[src/rtl/snake_pkg.sv]
// Shared types for the snake game core.
//   dir_t       : movement direction. The encoding makes each direction's
//                 reverse equal to the code with bit 1 flipped.
//   state_t     : game FSM states.
//   reverse_dir : returns the opposite direction.
package snake_pkg;

  typedef enum logic [1:0] {
    UP    = 2'd0,
    LEFT  = 2'd1,
    DOWN  = 2'd2,
    RIGHT = 2'd3
  } dir_t;

  typedef enum logic [2:0] {
    IDLE = 3'd0,
    RUN  = 3'd1,
    SCAN = 3'd2,
    MOVE = 3'd3,
    DEAD = 3'd4
  } state_t;

  // UP<->DOWN and LEFT<->RIGHT differ only in bit 1.
  function automatic dir_t reverse_dir(input dir_t d);
    return dir_t'(d ^ 2'b10);
  endfunction

endpackage

[src/rtl/snake_if.sv]
// Pixel-query bus between the VGA renderer (master) and the snake engine
// (slave).
//   q_cx, q_cy         : cell being drawn (master -> slave)
//   head_hit, body_hit : cell holds the head / a body segment (slave -> master)
// The bus has no valid/ready pair: the master presents a cell every cycle
// and the slave answers that cell exactly one cycle later.
interface snake_if #(
  parameter int CX_W = 6,
  parameter int CY_W = 6
);
  logic [CX_W-1:0] q_cx;
  logic [CY_W-1:0] q_cy;
  logic            head_hit;
  logic            body_hit;

  modport master (output q_cx, q_cy, input head_hit, body_hit);
  modport slave  (input q_cx, q_cy, output head_hit, body_hit);
endinterface

[src/rtl/snake_dir_ctrl.sv]
// Direction filter for the snake.
//   master_clk, reset_n : clock, async active-low reset
//   clr                 : synchronous return to RIGHT with no pending request
//   up/left/down/right  : button levels
//   apply               : the update tick is being taken this cycle
//   len_gt1             : snake is longer than one segment (reversal is banned)
//   dir_eff             : direction to use if the step is taken this cycle
// A one-hot, non-reversing button pattern becomes the pending request; the
// latest one wins. A request present in the tick cycle itself overrides the
// stored one. The pending request is re-checked at the tick because the
// snake may have grown since it was captured.
module snake_dir_ctrl
  import snake_pkg::*;
(
  input  logic master_clk,
  input  logic reset_n,
  input  logic clr,
  input  logic up,
  input  logic left,
  input  logic down,
  input  logic right,
  input  logic apply,
  input  logic len_gt1,
  output dir_t dir_eff
);

  dir_t dir;
  dir_t req_d;
  dir_t pend_d;
  logic req_v;
  logic req_ok;
  logic pend_v;
  logic pend_ok;

  always_comb begin
    req_v = 1'b1;
    req_d = UP;
    case ({right, down, left, up})
      4'b0001: req_d = UP;
      4'b0010: req_d = LEFT;
      4'b0100: req_d = DOWN;
      4'b1000: req_d = RIGHT;
      default: req_v = 1'b0;
    endcase
  end

  assign req_ok  = req_v  && !(len_gt1 && (req_d  == reverse_dir(dir)));
  assign pend_ok = pend_v && !(len_gt1 && (pend_d == reverse_dir(dir)));
  assign dir_eff = req_ok ? req_d : (pend_ok ? pend_d : dir);

  always_ff @(posedge master_clk or negedge reset_n) begin
    if (!reset_n) begin
      dir    <= RIGHT;
      pend_v <= 1'b0;
      pend_d <= RIGHT;
    end else if (clr) begin
      dir    <= RIGHT;
      pend_v <= 1'b0;
      pend_d <= RIGHT;
    end else if (apply) begin
      dir    <= dir_eff;
      pend_v <= 1'b0;
    end else if (req_ok) begin
      pend_v <= 1'b1;
      pend_d <= req_d;
    end
  end

endmodule

[src/rtl/snake_engine.sv]
// Snake game-logic core: segment store, step FSM, collision scan, pixel query.
//   master_clk, reset_n : clock, async active-low reset
//   start               : low holds the game in IDLE (synchronous clear)
//   tick                : one-cycle update strobe
//   up/left/down/right  : button levels
//   apple_cx/apple_cy   : apple cell, sampled when a step is decided
//   qry                 : pixel-query bus (slave side), 1-cycle latency
//   apple_eaten         : one-cycle pulse during MOVE when the head eats
//   game_over           : high in DEAD
//   length              : current segment count
//   busy                : high in SCAN/MOVE
//   state_dbg           : current FSM state
module snake_engine
  import snake_pkg::*;
#(
  parameter int MAX_LEN = 16,
  parameter int GRID_W  = 64,
  parameter int GRID_H  = 48,
  parameter int CX_W    = 6,
  parameter int CY_W    = 6,
  localparam int LEN_W  = $clog2(MAX_LEN + 1)
) (
  input  logic             master_clk,
  input  logic             reset_n,
  input  logic             start,
  input  logic             tick,
  input  logic             up,
  input  logic             left,
  input  logic             down,
  input  logic             right,
  input  logic [CX_W-1:0]  apple_cx,
  input  logic [CY_W-1:0]  apple_cy,
  snake_if.slave           qry,
  output logic             apple_eaten,
  output logic             game_over,
  output logic [LEN_W-1:0] length,
  output logic             busy,
  output state_t           state_dbg
);

  localparam int IDX_W = $clog2(MAX_LEN);
  localparam logic [LEN_W-1:0] LEN_ONE = LEN_W'(1);
  localparam logic [LEN_W-1:0] LEN_MAX = LEN_W'(MAX_LEN);
  localparam logic [IDX_W-1:0] IDX_ONE = IDX_W'(1);
  localparam logic [CX_W:0]    X_ONE   = (CX_W+1)'(1);
  localparam logic [CY_W:0]    Y_ONE   = (CY_W+1)'(1);
  localparam logic [CX_W:0]    X_LAST  = (CX_W+1)'(GRID_W - 1);
  localparam logic [CY_W:0]    Y_LAST  = (CY_W+1)'(GRID_H - 1);
  localparam logic [CX_W-1:0]  X_HOME  = CX_W'(GRID_W / 2);
  localparam logic [CY_W-1:0]  Y_HOME  = CY_W'(GRID_H / 2);

  state_t           state;
  dir_t             dir_eff;
  logic [CX_W-1:0]  seg_x [MAX_LEN];
  logic [CY_W-1:0]  seg_y [MAX_LEN];
  logic [CX_W:0]    nh_x;      // one bit wider so the border test sees underflow
  logic [CY_W:0]    nh_y;
  logic [CX_W:0]    step_x;
  logic [CY_W:0]    step_y;
  logic             apple_hit;
  logic [IDX_W-1:0] scan_idx;
  logic [LEN_W-1:0] scan_cnt;  // segments to compare; 0 is legal (length 1)
  logic             step_now;
  logic             step_apple;
  logic             nh_border;
  logic             seg_match;
  logic             scan_done;
  logic             q_head;
  logic             q_body;

  assign state_dbg = state;
  assign step_now  = start && (state == RUN) && tick;

  snake_dir_ctrl u_dir (
    .master_clk (master_clk),
    .reset_n    (reset_n),
    .clr        (!start),
    .up         (up),
    .left       (left),
    .down       (down),
    .right      (right),
    .apply      (step_now),
    .len_gt1    (length > LEN_ONE),
    .dir_eff    (dir_eff)
  );

  always_comb begin
    step_x = {1'b0, seg_x[0]};
    step_y = {1'b0, seg_y[0]};
    case (dir_eff)
      UP:      step_y = {1'b0, seg_y[0]} - Y_ONE;
      DOWN:    step_y = {1'b0, seg_y[0]} + Y_ONE;
      LEFT:    step_x = {1'b0, seg_x[0]} - X_ONE;
      default: step_x = {1'b0, seg_x[0]} + X_ONE;
    endcase
  end

  assign step_apple = (step_x == {1'b0, apple_cx}) && (step_y == {1'b0, apple_cy});
  assign nh_border  = (nh_x == '0) || (nh_x >= X_LAST) || (nh_y == '0) || (nh_y >= Y_LAST);
  assign seg_match  = (LEN_W'(scan_idx) < scan_cnt) &&
                      ({1'b0, seg_x[scan_idx]} == nh_x) && ({1'b0, seg_y[scan_idx]} == nh_y);
  assign scan_done  = (LEN_W'(scan_idx) + LEN_ONE) >= scan_cnt;

  always_comb begin
    q_head = (seg_x[0] == qry.q_cx) && (seg_y[0] == qry.q_cy);
    q_body = 1'b0;
    for (int k = 1; k < MAX_LEN; k++) begin
      if ((LEN_W'(k) < length) && (seg_x[k] == qry.q_cx) && (seg_y[k] == qry.q_cy)) begin
        q_body = 1'b1;
      end
    end
  end

  always_ff @(posedge master_clk or negedge reset_n) begin
    if (!reset_n) begin
      state       <= IDLE;
      length      <= LEN_ONE;
      nh_x        <= '0;
      nh_y        <= '0;
      apple_hit   <= 1'b0;
      scan_idx    <= '0;
      scan_cnt    <= '0;
      apple_eaten <= 1'b0;
      game_over   <= 1'b0;
      busy        <= 1'b0;
      for (int k = 0; k < MAX_LEN; k++) begin
        seg_x[k] <= (k == 0) ? X_HOME : '0;
        seg_y[k] <= (k == 0) ? Y_HOME : '0;
      end
    end else if (!start) begin
      state       <= IDLE;
      length      <= LEN_ONE;
      nh_x        <= '0;
      nh_y        <= '0;
      apple_hit   <= 1'b0;
      scan_idx    <= '0;
      scan_cnt    <= '0;
      apple_eaten <= 1'b0;
      game_over   <= 1'b0;
      busy        <= 1'b0;
      for (int k = 0; k < MAX_LEN; k++) begin
        seg_x[k] <= (k == 0) ? X_HOME : '0;
        seg_y[k] <= (k == 0) ? Y_HOME : '0;
      end
    end else begin
      apple_eaten <= 1'b0;
      case (state)
        IDLE: state <= RUN;
        RUN: begin
          if (tick) begin
            nh_x      <= step_x;
            nh_y      <= step_y;
            apple_hit <= step_apple;
            scan_idx  <= '0;
            // A growing snake keeps its tail, so the tail cell must be scanned.
            scan_cnt  <= (step_apple && (length < LEN_MAX)) ? length : length - LEN_ONE;
            busy      <= 1'b1;
            state     <= SCAN;
          end
        end
        SCAN: begin
          if (nh_border || seg_match) begin
            busy      <= 1'b0;
            game_over <= 1'b1;
            state     <= DEAD;
          end else if (scan_done) begin
            apple_eaten <= apple_hit;
            state       <= MOVE;
          end else begin
            scan_idx <= scan_idx + IDX_ONE;
          end
        end
        MOVE: begin
          // Shifting every slot is harmless: slots at or beyond length are
          // masked out of the query and the scan.
          for (int k = 1; k < MAX_LEN; k++) begin
            seg_x[k] <= seg_x[k-1];
            seg_y[k] <= seg_y[k-1];
          end
          seg_x[0] <= nh_x[CX_W-1:0];
          seg_y[0] <= nh_y[CY_W-1:0];
          if (apple_hit && (length < LEN_MAX)) length <= length + LEN_ONE;
          busy  <= 1'b0;
          state <= RUN;
        end
        DEAD: state <= DEAD;
        default: state <= IDLE;
      endcase
    end
  end

  always_ff @(posedge master_clk or negedge reset_n) begin
    if (!reset_n) begin
      qry.head_hit <= 1'b0;
      qry.body_hit <= 1'b0;
    end else if (!start || (state == IDLE)) begin
      qry.head_hit <= 1'b0;
      qry.body_hit <= 1'b0;
    end else begin
      qry.head_hit <= q_head;
      qry.body_hit <= q_body;
    end
  end

endmodule

[src/flat_wrapper.sv]
// flat-port wrapper written by rule: the top's interface ports become plain ports
module snake_engine_flat import snake_pkg::*;
#(
  parameter int MAX_LEN = 16,
  parameter int GRID_W  = 64,
  parameter int GRID_H  = 48,
  parameter int CX_W    = 6,
  parameter int CY_W    = 6,
  localparam int LEN_W  = $clog2(MAX_LEN + 1)
)
  (master_clk, reset_n, start, tick, up, left, down, right, apple_cx, apple_cy, apple_eaten, game_over, length, busy, state_dbg, qry_q_cx, qry_q_cy, qry_head_hit, qry_body_hit);
  snake_if #(.CX_W(CX_W), .CY_W(CY_W)) qry_i ();
  input  logic master_clk;
  input  logic reset_n;
  input  logic start;
  input  logic tick;
  input  logic up;
  input  logic left;
  input  logic down;
  input  logic right;
  input  logic [CX_W-1:0] apple_cx;
  input  logic [CY_W-1:0] apple_cy;
  output logic apple_eaten;
  output logic game_over;
  output logic [LEN_W-1:0] length;
  output logic busy;
  output state_t state_dbg;
  input wire logic [$bits(qry_i.q_cx)-1:0] qry_q_cx;
  input wire logic [$bits(qry_i.q_cy)-1:0] qry_q_cy;
  output wire logic [$bits(qry_i.head_hit)-1:0] qry_head_hit;
  output wire logic [$bits(qry_i.body_hit)-1:0] qry_body_hit;
  assign qry_i.q_cx = qry_q_cx;
  assign qry_i.q_cy = qry_q_cy;
  assign qry_head_hit = qry_i.head_hit;
  assign qry_body_hit = qry_i.body_hit;
  snake_engine #(.MAX_LEN(MAX_LEN), .GRID_W(GRID_W), .GRID_H(GRID_H), .CX_W(CX_W), .CY_W(CY_W)) u_core (.master_clk(master_clk), .reset_n(reset_n), .start(start), .tick(tick), .up(up), .left(left), .down(down), .right(right), .apple_cx(apple_cx), .apple_cy(apple_cy), .qry(qry_i), .apple_eaten(apple_eaten), .game_over(game_over), .length(length), .busy(busy), .state_dbg(state_dbg));
endmodule
[config.mk]
export PLATFORM = ihp-sg13g2
export DESIGN_NAME = snake_engine_flat
export DESIGN_NICKNAME = d
export VERILOG_FILES = /design/src/rtl/snake_pkg.sv /design/src/rtl/snake_if.sv /design/src/rtl/snake_dir_ctrl.sv /design/src/rtl/snake_engine.sv /design/src/flat_wrapper.sv
export SDC_FILE = /design/constraint.sdc
export NUM_CORES = 1
export LEC_CHECK = 0
export ABC_AREA = 0
export BUFFER_PORTS_ARGS = -buffer_cell sg13g2_buf_1
export CAP_MARGIN = 15
export CORE_UTILIZATION = 55
export CTS_BUF_LIST = sg13g2_buf_8 sg13g2_buf_16
export CTS_CLUSTER_SIZE = 7
export DETAILED_ROUTE_END_ITERATION = 8
export PLACE_DENSITY_LB_ADDON = 0.1
export SETUP_SLACK_MARGIN = 0.4
export SYNTH_ARGS = -nofsm -noshare
export SYNTH_HDL_FRONTEND = slang
export SYNTH_SLANG_ARGS = --single-unit
[constraint.sdc]
create_clock -name master_clk -period 6.9 [get_ports master_clk]
set_clock_uncertainty 0.2 [all_clocks]
set_input_delay 0.345 -clock master_clk [delete_from_list [all_inputs] [get_ports master_clk]]
set_output_delay 0.345 -clock master_clk [all_outputs]
set_load 0.005 [all_outputs]
* After elaboration in Yosys (flattened, before gate mapping)
Index checks and enable logic that the tools add are counted.
Word-level totals: word-level logic and storage cells 286, output and inout port bits 13, bits of input ports 32, register bits after elaboration 234
Cells by class: $add $sub $neg 8, bitwise gates (word level) 2, equality and inequality tests 65, order comparisons 22, reduce and logical (&&, ||, !) cells 64, multiplexer cells 78
Operators by type and width (count):
- 96-bit two-way mux | 4
- 6-bit equality test | 32
- 6-bit binary-select mux with 4-bit select | 2
- 1-bit logical AND | 42
- 7-bit two-way mux | 6
- 4-bit by 5-bit < comparator with 1-bit output (first input constant) | 8
- 5-bit two-way mux | 7
- 1-bit two-way mux | 34
- 7-bit one-hot mux with 2 select lines | 2
- 6-bit two-way mux | 4
- 3-bit by 5-bit < comparator with 1-bit output (first input constant) | 4
- 4-bit two-way mux | 4
- 2-bit by 1-bit != test with 1-bit output (second input constant) | 8
- 6-bit by 1-bit adder with 7-bit output (second input constant) | 2
- 6-bit by 7-bit equality test with 1-bit output | 2
- 7-bit by 6-bit equality test with 1-bit output | 2
- 7-bit by 6-bit >= comparator with 1-bit output (second input constant) | 2
- 7-bit zero test | 2
- 2-bit two-way mux | 7
- 6-bit by 1-bit subtractor with 7-bit output (second input constant) | 2
- 3-bit two-way mux | 4
- 3-bit one-hot mux with 4 select lines | 1
- 2-bit by 5-bit < comparator with 1-bit output (first input constant) | 2
- 2-bit AND reduction | 5
- 39 further kinds | 51

* Depth between registers and ports, before layout
Gate-level depths: netlist (run 1).
depth after elaboration 19, gate-level depth with buffers 17, gate-level depth less buffers 11

* By module
From an unflattened synthesis (run 1), not the netlist that was laid out.
Second synthesis, totals: cell total of the unflattened synthesis 1868, area total of the unflattened synthesis 28540.1 um2
By module, submodules not included:
- snake_engine | area an instance 27569.4 um2, instances 1, cells each 1794, sequential area each 11218.4 um2
- snake_dir_ctrl | area an instance 970.7 um2, instances 1, cells each 74, sequential area each 244.9 um2

* Worst setup path after synthesis (run 1)
No wires, ideal clock.
path type input-to-reg, start input up, end register u_core.scan_cnt[1], arrival time 2.328 ns, buffers on the path 6, stages on the path 17, data required time 6.579 ns, library setup time 0.121 ns, path slack 4.252 ns, cell sequence buf_4 > or2_1 > buf_1 > o21ai_1 > a221oi_1 > buf_4 > a221oi_1 > buf_8 > mux2_1 > buf_4 > a221oi_1 > nand3_1 > or4_1 > nor4_2 > buf_8 > mux2_1 > nand3_1
Between the ends: word-level cells in the longest chain between the ends 17, elaborated cells on any way between the ends 26, those cells by class eq/ne (9); mux (9); reduce/logical (8)
Ends and longest elaborated chain:
- from (decl) | line flat_wrapper.sv:17 | input logic up;
- 4-bit equality test, or another cell as far along | line snake_dir_ctrl.sv:38 | case ({right, down, left, up})
- 2-bit one-hot mux with 3 select lines | line snake_dir_ctrl.sv:38
- 2-bit equality test | line snake_dir_ctrl.sv:47 | assign req_ok = req_v && !(len_gt1 && (req_d == reverse_dir(dir)));
- 1-bit logical AND | line snake_dir_ctrl.sv:47
- 1-bit zero test | line snake_dir_ctrl.sv:47
- 1-bit logical AND | line snake_dir_ctrl.sv:47
- 2-bit two-way mux (*) | line snake_dir_ctrl.sv:49 | assign dir_eff = req_ok ? req_d : (pend_ok ? pend_d : dir);
- 2-bit equality test or 2-bit zero test (tied branches) | line snake_engine.sv:90 | case (dir_eff)
- 2-bit OR reduction (no source line)
- 7-bit one-hot mux with 2 select lines | line snake_engine.sv:90
- 7-bit by 6-bit equality test with 1-bit output | line snake_engine.sv:98 | assign step_apple = (step_x == {1'b0, apple_cx}) && (step_y == {1'b0, apple_cy});
- 1-bit logical AND (*) | line snake_engine.sv:98
- 1-bit logical AND (*) | line snake_engine.sv:156 | scan_cnt <= (step_apple && (length < LEN_MAX)) ? length : length - LEN_ONE;
- 5-bit two-way mux (*) | line snake_engine.sv:156
- 5-bit two-way mux (*) | line snake_engine.sv:150 | if (tick) begin
- 5-bit two-way mux (*) | line snake_engine.sv:147 | case (state)
- 5-bit two-way mux (*) | line snake_engine.sv:130 | end else if (!start) begin
- to (signal assigned) | line snake_engine.sv:156
- to (decl) | line snake_engine.sv:62 | logic [LEN_W-1:0] scan_cnt;
Mark *: on every way between the ends. The rest lies on a longest branch, timed or not. The select of a mux whose other input is x is not followed. A chain may end at the register's enable or synchronous reset.

* Final worst setup path (run 1)
start register u_core.scan_idx[0], end register u_core.scan_idx[2]
Between the ends: word-level cells in the longest chain between the ends 10, elaborated cells on any way between the ends 23, those cells by class add/sub (2); order compare (2); eq/ne (4); mux (10); bitwise (1); reduce/logical (4)
Ends and longest elaborated chain:
- from (decl) | line snake_engine.sv:61 | logic [IDX_W-1:0] scan_idx;
- from (signal assigned) | line snake_engine.sv:170 | scan_idx <= scan_idx + IDX_ONE;
- 4-bit NOT with 5-bit output (not written as such) | line snake_engine.sv:101 | ({1'b0, seg_x[scan_idx]} == nh_x) && ({1'b0, seg_y[scan_idx]} == nh_y);
- 6-bit binary-select mux with 4-bit select | line snake_engine.sv:101
- 6-bit two-way mux (not written as such) (2 in series) | line snake_engine.sv:101
- 6-bit by 7-bit equality test with 1-bit output | line snake_engine.sv:101
- 1-bit logical AND | line snake_engine.sv:100 | assign seg_match = (LEN_W'(scan_idx) < scan_cnt) &&
- 1-bit logical AND | line snake_engine.sv:101
- 1-bit logical OR | line snake_engine.sv:162 | if (nh_border || seg_match) begin
- 3-bit != test (no source line)
- 4-bit AND reduction (no source line)
Several ways; a longest one is shown, not always the timed one. The select of a mux whose other input is x is not followed.

==> results of run 1 <==
==> routing by layer <==
metal | wire (um) | GRT usage | share of wire | vias to the layer above
Metal1 | - | - | - | 6614
Metal2 | 32230 | 0.2933 | 0.47 | 6630
Metal3 | 32720 | 0.2161 | 0.48 | 447
Metal4 | 2915 | 0.001520 | 0.043 | 13
Metal5 | 82 | 0 | 0.0012 | -
==> cell usage after synthesis, drive strengths merged, types with 9 or more instances <==
cell type  instances
nor4              43
nor2              70
xor2              73
and3              10
nand2            427
a221oi             9
o21ai             38
and2              17
inv               22
buf              333
nor3              26
dfrbpq           234
xnor2            168
nand4             53
mux2              21
or2               15
nand3b            13
a22oi             10
nor2b             18
nand3             23
nand2b            19
a21oi            232
mux4              58
==> state kept, by name, indices dropped and copies added, names as in the netlist, 2 cells and up <==
name	count
u_core.seg_x	96
u_core.seg_y	96
u_core.nh_x	7
u_core.nh_y	7
u_core.length	5
u_core.scan_cnt	5
u_core.scan_idx	4
u_core.state_dbg	3
u_core.u_dir.dir	2
u_core.u_dir.pend_d	2
==> final timing paths <==
check / to / cells past startpoint / slack (ns)
max in group asynchronous: u_core.busy$_DFFE_PN0P_ / 7 / 4.85
min reg2reg: u_core.u_dir.pend_d[1]$_DFFE_PN1P_ / 2 / 0.09
max reg2reg: u_core.scan_idx[2]$_DFFE_PN0P_ / 14 / 3.56
min in group asynchronous: u_core.seg_x[27]$_DFFE_PN0P_ / 1 / 0.15
min: u_core.state_dbg[2]$_DFFE_PN0P_ / 3 / 0.07
max: u_core.scan_idx[2]$_DFFE_PN0P_ / 14 / 3.56
==> power breakdown <==
group	switching [mW]	total, mW	internal [mW]
Clock	0.452	1.39	0.935
Combinational	0.142	0.215	0.0734
Sequential	0.0117	1.86	1.85
Total	0.606	3.47	2.86
==> area by class of cell <==
class,instances,area share
Timing Repair Buffer,260,0.06163
Inverter,22,0.003911
Clock inverter,1,0.0003556
Multi-Input combinational cell,1363,0.4935
Sequential cell,234,0.3744
Clock buffer,49,0.06620
==> worst register-to-register path, stage delays in order (launching register included) <==
cell and delay, ns:
dfrbpq_1 0.33, buf_1 0.39, buf_1 0.34, buf_1 0.38, mux4_1 0.32, mux2_1 0.12
nor2_1 0.06, a21oi_1 0.06, xnor2_1 0.12, nand2_1 0.05, nor4_1 0.05, a21o_1 0.21
nor3_1 0.36, nand3b_1 0.15, a21oi_1 0.07
==> cell families (layout without fill, tap and decap cells) <==
group	count (synthesis)	count (layout)	share of synthesized area
flops	234	234	0.3902
xor+xnor	241	241	0.1191
buf+inv	355	332	0.09554
simple gates	749	749	0.2133
mux	79	79	0.08825
compound gates	294	294	0.09368
==> through the flow <==
stage	hold slack, ns	utilization	cell area, um2
6_report	0.07253	0.5859	30620
5_1_grt	0.07875	0.5859	30620
4_1_cts	0.05793	0.5859	30620
3_5_place_dp	0.08422	0.5469	28580
3_3_place_gp	0.08772	0.5469	28580
2_1_floorplan	0.06342	-	29380
==> layout by cell type (no fill, tap or decap) <==
cell      count
a21o_1        5
a21oi_1     232
a221oi_1      9
a22oi_1      10
and2_1       17
and3_1       10
and4_1        6
buf_1       260
buf_16       40
buf_8         9
dfrbpq_1    234
inv_1        22
inv_4         1
mux2_1       20
mux2_2        1
mux4_1       58
nand2_1     427
nand2b_1     19
nand3_1      23
nand3b_1     13
nand4_1      53
nor2_1       69
nor2_2        1
nor2b_1      18
nor3_1       26
nor4_1       40
nor4_2        3
o21ai_1      38
or2_1        15
or3_1         2
or4_1         7
xnor2_1     168
xor2_1       73
==> flow_summary.ini, run 1 <==
[sta]
worst_slack_ns = 3.556
slew_headroom = 0.7701
fin_setup_tns_ns = 0
rsz0062_at_grt = no
period_needed_ns = 3.344
finalCritPeriodShare = 0.4847
worst_pin_slew_ns = 0.5764
final_hold_viol_count = 0
setup_viol = 0
drv_slew = 0
fmax_mhz = 299.0
drv_fanout = 0

[cts]
hold_buffers = 0
clockBufferDepth = 3
cts_setup_buffers = 0
cts-buffers-inserted = 43
clk_pin_slew_ns = 0.03
cts_tree = done
clockRootBuffer = buf_8
cts.sinks = 234
ctsResizeCount = 0
htreeDepth = 3
clock_latency_ns = 0.32

[yosys]
ys_top_cells_by_area = dfrbpq_1, nand2_1, xnor2_1, mux4_1, buf_1
synth_fp_nets = 1984
yosys_warnings = 1
synth_flop_cell = dfrbpq_1
synth_area_leader_cell = dfrbpq_1
postSynthAreaPerCell_um2 = 15.05
synth_cell_types = 34
synth.top_cell.area_share = 0.3902
syn_inst = 1952
seq_area_frac_synth = 0.3902
synth-seq-cells = 234
synth_area_um2 = 29380

[min_path]
hold_path_startpoint = start
hold_path.class = in2reg

[finish]
antenna_cells = 0
regArea_um2 = 11460
drive_gt1_frac = 0.02851
final_nets = 1956
multi_input_area_um2 = 15110
area_growth_pct = 4.212
fin_cells = 1929
fillerInstances = 2798

[detailed_routing]
first_iter_violations = 1046
routed_via_density = 7.104
wl_per_cell_um = 35.23
via_count = 13704
ant_nets = 0
drc_errors = 0
drt_pre_antenna_iters = 5
routed_wl_um = 67960

[placed_design]
preCtsSetupSlack_ns = 3.519
portBuffers = 44
hpwl_um = 53180
dpl.cell_count = 1879
place_congestion = 0.5290

[die]
die_area_um2 = 70820
rows = 60
die_h_um = 266.1
fp.dieW_um = 266.1
n_tap_cell = 0
initial_utilization = 0.5622
ios = 45
core_um2 = 52250

[global_routing]
antenna_found_initial = 0
grt_start_max_net_pins = 9
grt_use_total = 0.1260
grt_pass1_wl_um = 103300
first_global_vias = 13786
grt_overflow_total = 0

[setup_path]
cp_data_arrival_time_ns = 3.32
worstSetupStartpointType = flip-flop
slowest_stage = buf_1
r2r_start = u_core.scan_idx[0]$_DFFE_PN0P_
path_class = reg2reg
cp_max_fo = 8
path_delay_family = buffers and inverters
crit_path_end_kind = flip-flop
path_cells = buf_1 -> buf_1 -> buf_1 -> mux4_1 -> mux2_1 -> nor2_1 -> a21oi_1 -> xnor2_1 -> nand2_1 -> nor4_1 -> a21o_1 -> nor3_1 -> nand3b_1 -> a21oi_1
crit_path_start = u_core.scan_idx[0]$_DFFE_PN0P_
critical_path.max_stage_delay_ns = 0.38
required_ns = 6.88
cpMostUsedCell = buf_1
path_buf_inv = 3

[pwr]
power_leakage_nw = 1502
power_density_nw_per_um2 = 113.3
peakVddDrop_mv = 3.383
power.total_mw = 3.468

[status]
outcome = completed

[job]
maxCapViolCount = 0
Note: power is estimated with default switching activity, not from simulation.
==> run 2, diff against run 1 <==
clock period = 2.88 ns   (was 6.9 ns; I/O delays follow)
==> run 2 against run 1 <==
  * Sequential share of layout area shrank 0.91 points
  * Critical path type unchanged
  * Die area stayed put
  * Via count is 1.4% higher
  * Worst hold slack improved by 0.010 ns
  * Total power increased by 140%
  * Non-clock buffer count increased by 56
==> flow_summary.ini, run 2 (synthesized netlist as in run 1, its figures left out) <==
[detailed_routing]
wl_per_cell_um = 34.12
drc_errors = 0
routed_wl_um = 67720
routed_via_density = 7.002
drt_pre_antenna_iters = 5
first_iter_violations = 935
ant_nets = 0
via_count = 13898

[setup_path]
worstSetupStartpointType = flip-flop
crit_path_end = u_core.scan_cnt[1]$_DFFE_PN0P_
required_ns = 2.87
crit_path_end_kind = flip-flop
r2r_end = u_core.scan_cnt[1]$_DFFE_PN0P_
path_cells = nor4_2 -> buf_2 -> buf_8 -> o21ai_1 -> a22oi_1 -> a221oi_1 -> buf_8 -> buf_8 -> mux2_1 -> a22oi_1 -> nand3_1 -> or4_1 -> nor4_2 -> buf_4 -> mux2_1 -> nand3_1
cp_max_fo = 7
critical_path.max_stage_delay_ns = 0.25
r2r_start = u_core.length[4]$_DFFE_PN0P_
reg2reg_depth = 16
crit_path_start = u_core.length[4]$_DFFE_PN0P_
slowest_stage = a221oi_1
cp_data_arrival_time_ns = 2.55
path_class = reg2reg
cpMostUsedCell = buf_8
worst-r2r-setup-slack_ns = 0.32

[sta]
drv_fanout = 0
fin_setup_tns_ns = 0
whs_ns = 0.08255
finalCritPeriodShare = 0.8891
setup_viol = 0
fmax_mhz = 390.5
drv_slew = 0
slew_headroom = 0.7811
final_hold_viol_count = 0
period_needed_ns = 2.561
worst_pin_slew_ns = 0.5488
worst_slack_ns = 0.3193
rsz0062_at_grt = yes

[cts]
clockBufferDepth = 3
cts-buffers-inserted = 43
cts_tree = done
clockRootBuffer = buf_8
clk_pin_slew_ns = 0.03
htreeDepth = 3
cts.sinks = 234
clock_latency_ns = 0.31

[finish]
postLayoutCellArea_um2 = 31410
largestRegisters = u_core.seg_x: 96 flops, u_core.seg_y: 96 flops
fillerInstances = 2722
fin_util = 0.6011
final_cell_mix = nand2_1, buf_1, a21oi_1
final_nets = 2012
drive_gt1_frac = 0.05441
area_growth_pct = 6.917
layout_commonest_cell = nand2_1
fin_cells = 1985
antenna_cells = 0

[die]
fp.dieW_um = 266.1
core_um2 = 52250
ios = 45
die_area_um2 = 70820
die_h_um = 266.1
n_tap_cell = 0
initial_utilization = 0.5622
rows = 60

[job]
maxCapViolCount = 0

[status]
outcome = completed

[global_routing]
grt_start_max_net_pins = 9
grt_pass1_wl_um = 101600
first_global_vias = 13850
grt_use_total = 0.1244
grt_overflow_total = 0
antenna_found_initial = 0

[placed_design]
place_congestion = 0.5302
preCtsSetupSlack_ns = 0.1119
hpwl_um = 53070
placed_cell_area_um2 = 28960
dpl.cell_count = 1907
portBuffers = 44

[pwr]
peakVddDrop_mv = 6.814
power_density_nw_per_um2 = 265.5
power_leakage_nw = 1472
power.total_mw = 8.341

[min_path]
hold_path.class = in2reg
## run 2: layout make-up
cell class	instances	area, um2	area share
multi-input cells	1363	15150	0.4823
flip-flops and latches	234	11470	0.3653
repair buffers	316	2631	0.08376
clock buffers	49	2027	0.06452
inverters	22	119.8	0.003812
clock inverters	1	10.89	0.0003466
## run 2: how the worst min path moves through the flow
| stage | from | end | slack (ns) | cells past startpoint |
|---|---|---|---|---|
| floorplan | reset_n | u_core.apple_eaten$_DFF_PN0_ | 0.04 | 0 |
| global placement | u_core.nh_y[6]$_DFFE_PN0P_ | u_core.nh_y[6]$_DFFE_PN0P_ | 0.1 | 2 |
| detailed placement | u_core.u_dir.pend_d[1]$_DFFE_PN1P_ | u_core.u_dir.pend_d[1]$_DFFE_PN1P_ | 0.1 | 2 |
| CTS | qry_q_cx[1] | u_core.qry.head_hit$_DFF_PN0_ | 0.06 | 4 |
| global route | left | u_core.u_dir.pend_d[1]$_DFFE_PN1P_ | 0.09 | 5 |
| finish | qry_q_cx[1] | u_core.qry.head_hit$_DFF_PN0_ | 0.08 | 4 |
## run 2: per-layer routing
metal,up-vias,share of wire,GRT usage,wire [um]
Metal2,6701,0.48,0.2905,32440
Metal3,460,0.47,0.2117,32140
Metal1,6724,-,-,-
Metal4,13,0.044,0.001946,2961
Metal5,-,0.0027,0.0003940,180
## run 2: timing repair
action	CTS	global route
pin swaps	15	18
gates cloned	0	0
hold buffers	2	0
setup endpoints to repair	11	10
gates resized for setup	22	14
setup buffers	14	12
endpoints found under the hold margin	5	0
## run 2: power by group
| part | internal (mW) | total (mW) | switching (mW) |
|---|---|---|---|
| clock network | 2.24 | 3.33 | 1.08 |
| registers | 4.44 | 4.46 | 0.0264 |
| logic | 0.201 | 0.551 | 0.350 |
## run 2: worst max-delay path: cells and delay by family, from the launching register on
family	cells	cell delay, ns
flip-flops	1	0.20
AO/OA/AOI/OAI	4	0.58
AND/OR/NAND/NOR	5	0.52
multiplexers	2	0.34
buffers and inverters	5	0.59
==> run 3, diff against run 2 <==
--- a/config.mk
+++ b/config.mk
@@ -14,4 +14,5 @@
 export DETAILED_ROUTE_END_ITERATION = 8
 export PLACE_DENSITY_LB_ADDON = 0.1
+export REMOVE_ABC_BUFFERS = 1
 export SETUP_SLACK_MARGIN = 0.4
 export SYNTH_ARGS = -nofsm -noshare
==> constraint.sdc (replaced) <==
create_clock -name master_clk -period 2.88 [get_ports master_clk]
set_clock_uncertainty 0.2 [all_clocks]
set_input_delay 0 -clock master_clk [delete_from_list [all_inputs] [get_ports master_clk]]
set_output_delay 0 -clock master_clk [all_outputs]
set_load 0.005 [all_outputs]
==> run 3 against run 2 <==
  * Total power hardly changed
  * First-iteration DRC count up 5.5%
  * Wire length down 1.6%
  * Critical path type unchanged
  * Largest cell class unchanged
==> flow_summary.ini, run 3 (synthesized netlist as in run 1, its figures left out) <==
[setup_path]
cp_data_arrival_time_ns = 2.59
slowest_stage = or4_1
crit_path_start = u_core.length[2]$_DFFE_PN0P_
path_class = reg2reg
crit_path_end_kind = flip-flop
cp_max_fo = 7
worstSetupStartpointType = flip-flop
required_ns = 2.87
critical_path.max_stage_delay_ns = 0.25
path_cells = nor4_2 -> buf_8 -> or2_1 -> a22oi_1 -> a221oi_1 -> buf_4 -> mux2_2 -> a221oi_1 -> nand3_1 -> or4_1 -> nor4_2 -> buf_8 -> mux2_1 -> nand3_1
r2r_start = u_core.length[2]$_DFFE_PN0P_

[global_routing]
antenna_found_initial = 0
grt_overflow_total = 0
grt_pass1_wl_um = 99920
first_global_vias = 13558
grt_use_total = 0.1220
grt_start_max_net_pins = 9

[cts]
htreeDepth = 3
clock_latency_ns = 0.32
cts_tree = done
clockRootBuffer = buf_8
cts-buffers-inserted = 43
clk_pin_slew_ns = 0.02
clockBufferDepth = 3
cts.sinks = 234

[sta]
worst_pin_slew_ns = 0.4804
slew_headroom = 0.8084
setup_viol = 0
drv_fanout = 0
drv_slew = 0
period_needed_ns = 2.602
final_hold_viol_count = 0
fmax_mhz = 384.3
rsz0062_at_grt = yes
fin_setup_tns_ns = 0
finalCritPeriodShare = 0.9035

[finish]
antenna_cells = 0
layout_commonest_cell = nand2_1
final_nets = 2018
largestRegisters = u_core.seg_x: 96 flops, u_core.seg_y: 96 flops
final_cell_mix = nand2_1, buf_1, a21oi_1
area_growth_pct = 7.121
drive_gt1_frac = 0.05023

[placed_design]
place_congestion = 0.5397
hpwl_um = 52030
portBuffers = 44

[die]
die_h_um = 266.1
ios = 45
core_um2 = 52250
rows = 60
n_tap_cell = 0
initial_utilization = 0.5622
fp.dieW_um = 266.1
die_area_um2 = 70820

[status]
outcome = completed

[min_path]
hold_path.class = in2async

[detailed_routing]
metal3_length_um = 30040
ant_nets = 0
routed_via_density = 6.941
dr_wl_metal4_um = 2935
first_iter_violations = 986
drc_errors = 0
via_count = 13819
wl_per_cell_um = 33.48
wl_metal2_um = 33650
routed_wl_um = 66660
drt_pre_antenna_iters = 5

[pwr]
power_density_nw_per_um2 = 265.2
power_leakage_nw = 1462
power.total_mw = 8.345
peakVddDrop_mv = 6.899

[job]
maxCapViolCount = 0
-- run 3: worst max-delay path, delay by kind of cell (launching register included) --
family / cells / cell delay, ns
and+or+nand+nor: 6 / 0.83
DFF: 1 / 0.19
muxes: 2 / 0.36
AOI/OAI and AO/OA: 3 / 0.47
buffers and inverters: 3 / 0.42
-- run 3: final timing paths --
path | endpoint | slack [ns] | cells after the start
min reg2reg | u_core.nh_x[6]$_DFFE_PN0P_ | 0.11 | 2
max in group asynchronous | u_core.u_dir.dir[1]$_DFFE_PN1P_ | 1.66 | 5
min | u_core.seg_y[12]$_DFFE_PN0P_ | 0.03 | 2
max reg2reg | u_core.scan_cnt[1]$_DFFE_PN0P_ | 0.28 | 14
max | u_core.scan_cnt[1]$_DFFE_PN0P_ | 0.28 | 14
min in group master_clk | u_core.apple_hit$_DFFE_PN0P_ | 0.07 | 7
-- run 3: timing repair --
action / 4_1_cts / 5_1_grt
hold buffers: 13 / 0
setup buffers: 12 / 15
gates resized for setup: 10 / 23
endpoints found under the hold margin: 24 / 0
pin swaps: 7 / 18
endpoints found under the setup margin: 10 / 10
-- run 3: power breakdown --
part / switching (mW) / internal (mW) / total [mW]
Combinational: 0.345 / 0.206 / 0.551
Sequential: 0.0277 / 4.44 / 4.47
Clock: 1.09 / 2.24 / 3.33
-- run 3: area by class of cell --
type                            count  area (um2)
Fill cell                        2733       20780
Multi-Input combinational cell   1363       15160
Sequential cell                   234       11470
Timing Repair Buffer              322        2676
Clock buffer                       49        2027
Inverter                           22       119.8
Clock inverter                      1       10.89
-- run 3: stage by stage --
stage,cells,hold slack [ns],setup slack (ns),util,cell area (um2)
2_1_floorplan,1619,-0.1183,-0.7436,-,26690
3_3_place_gp,1901,0.02219,0.05527,0.5516,28820
3_5_place_dp,1901,0.02305,-0.01957,0.5516,28820
4_1_cts,1976,0.03500,0.3891,0.5976,31230
5_1_grt,1991,0.03927,0.1732,0.6023,31470
6_report,1991,0.02675,0.2780,0.6023,31470
-- run 3: metal layers --
layer,global-route usage,vias to the layer above,share of wire
Metal5,0,-,0.00042
Metal4,0.001946,5,0.044
Metal3,0.1959,459,0.45
Metal2,0.3001,6606,0.50
Metal1,-,6749,-
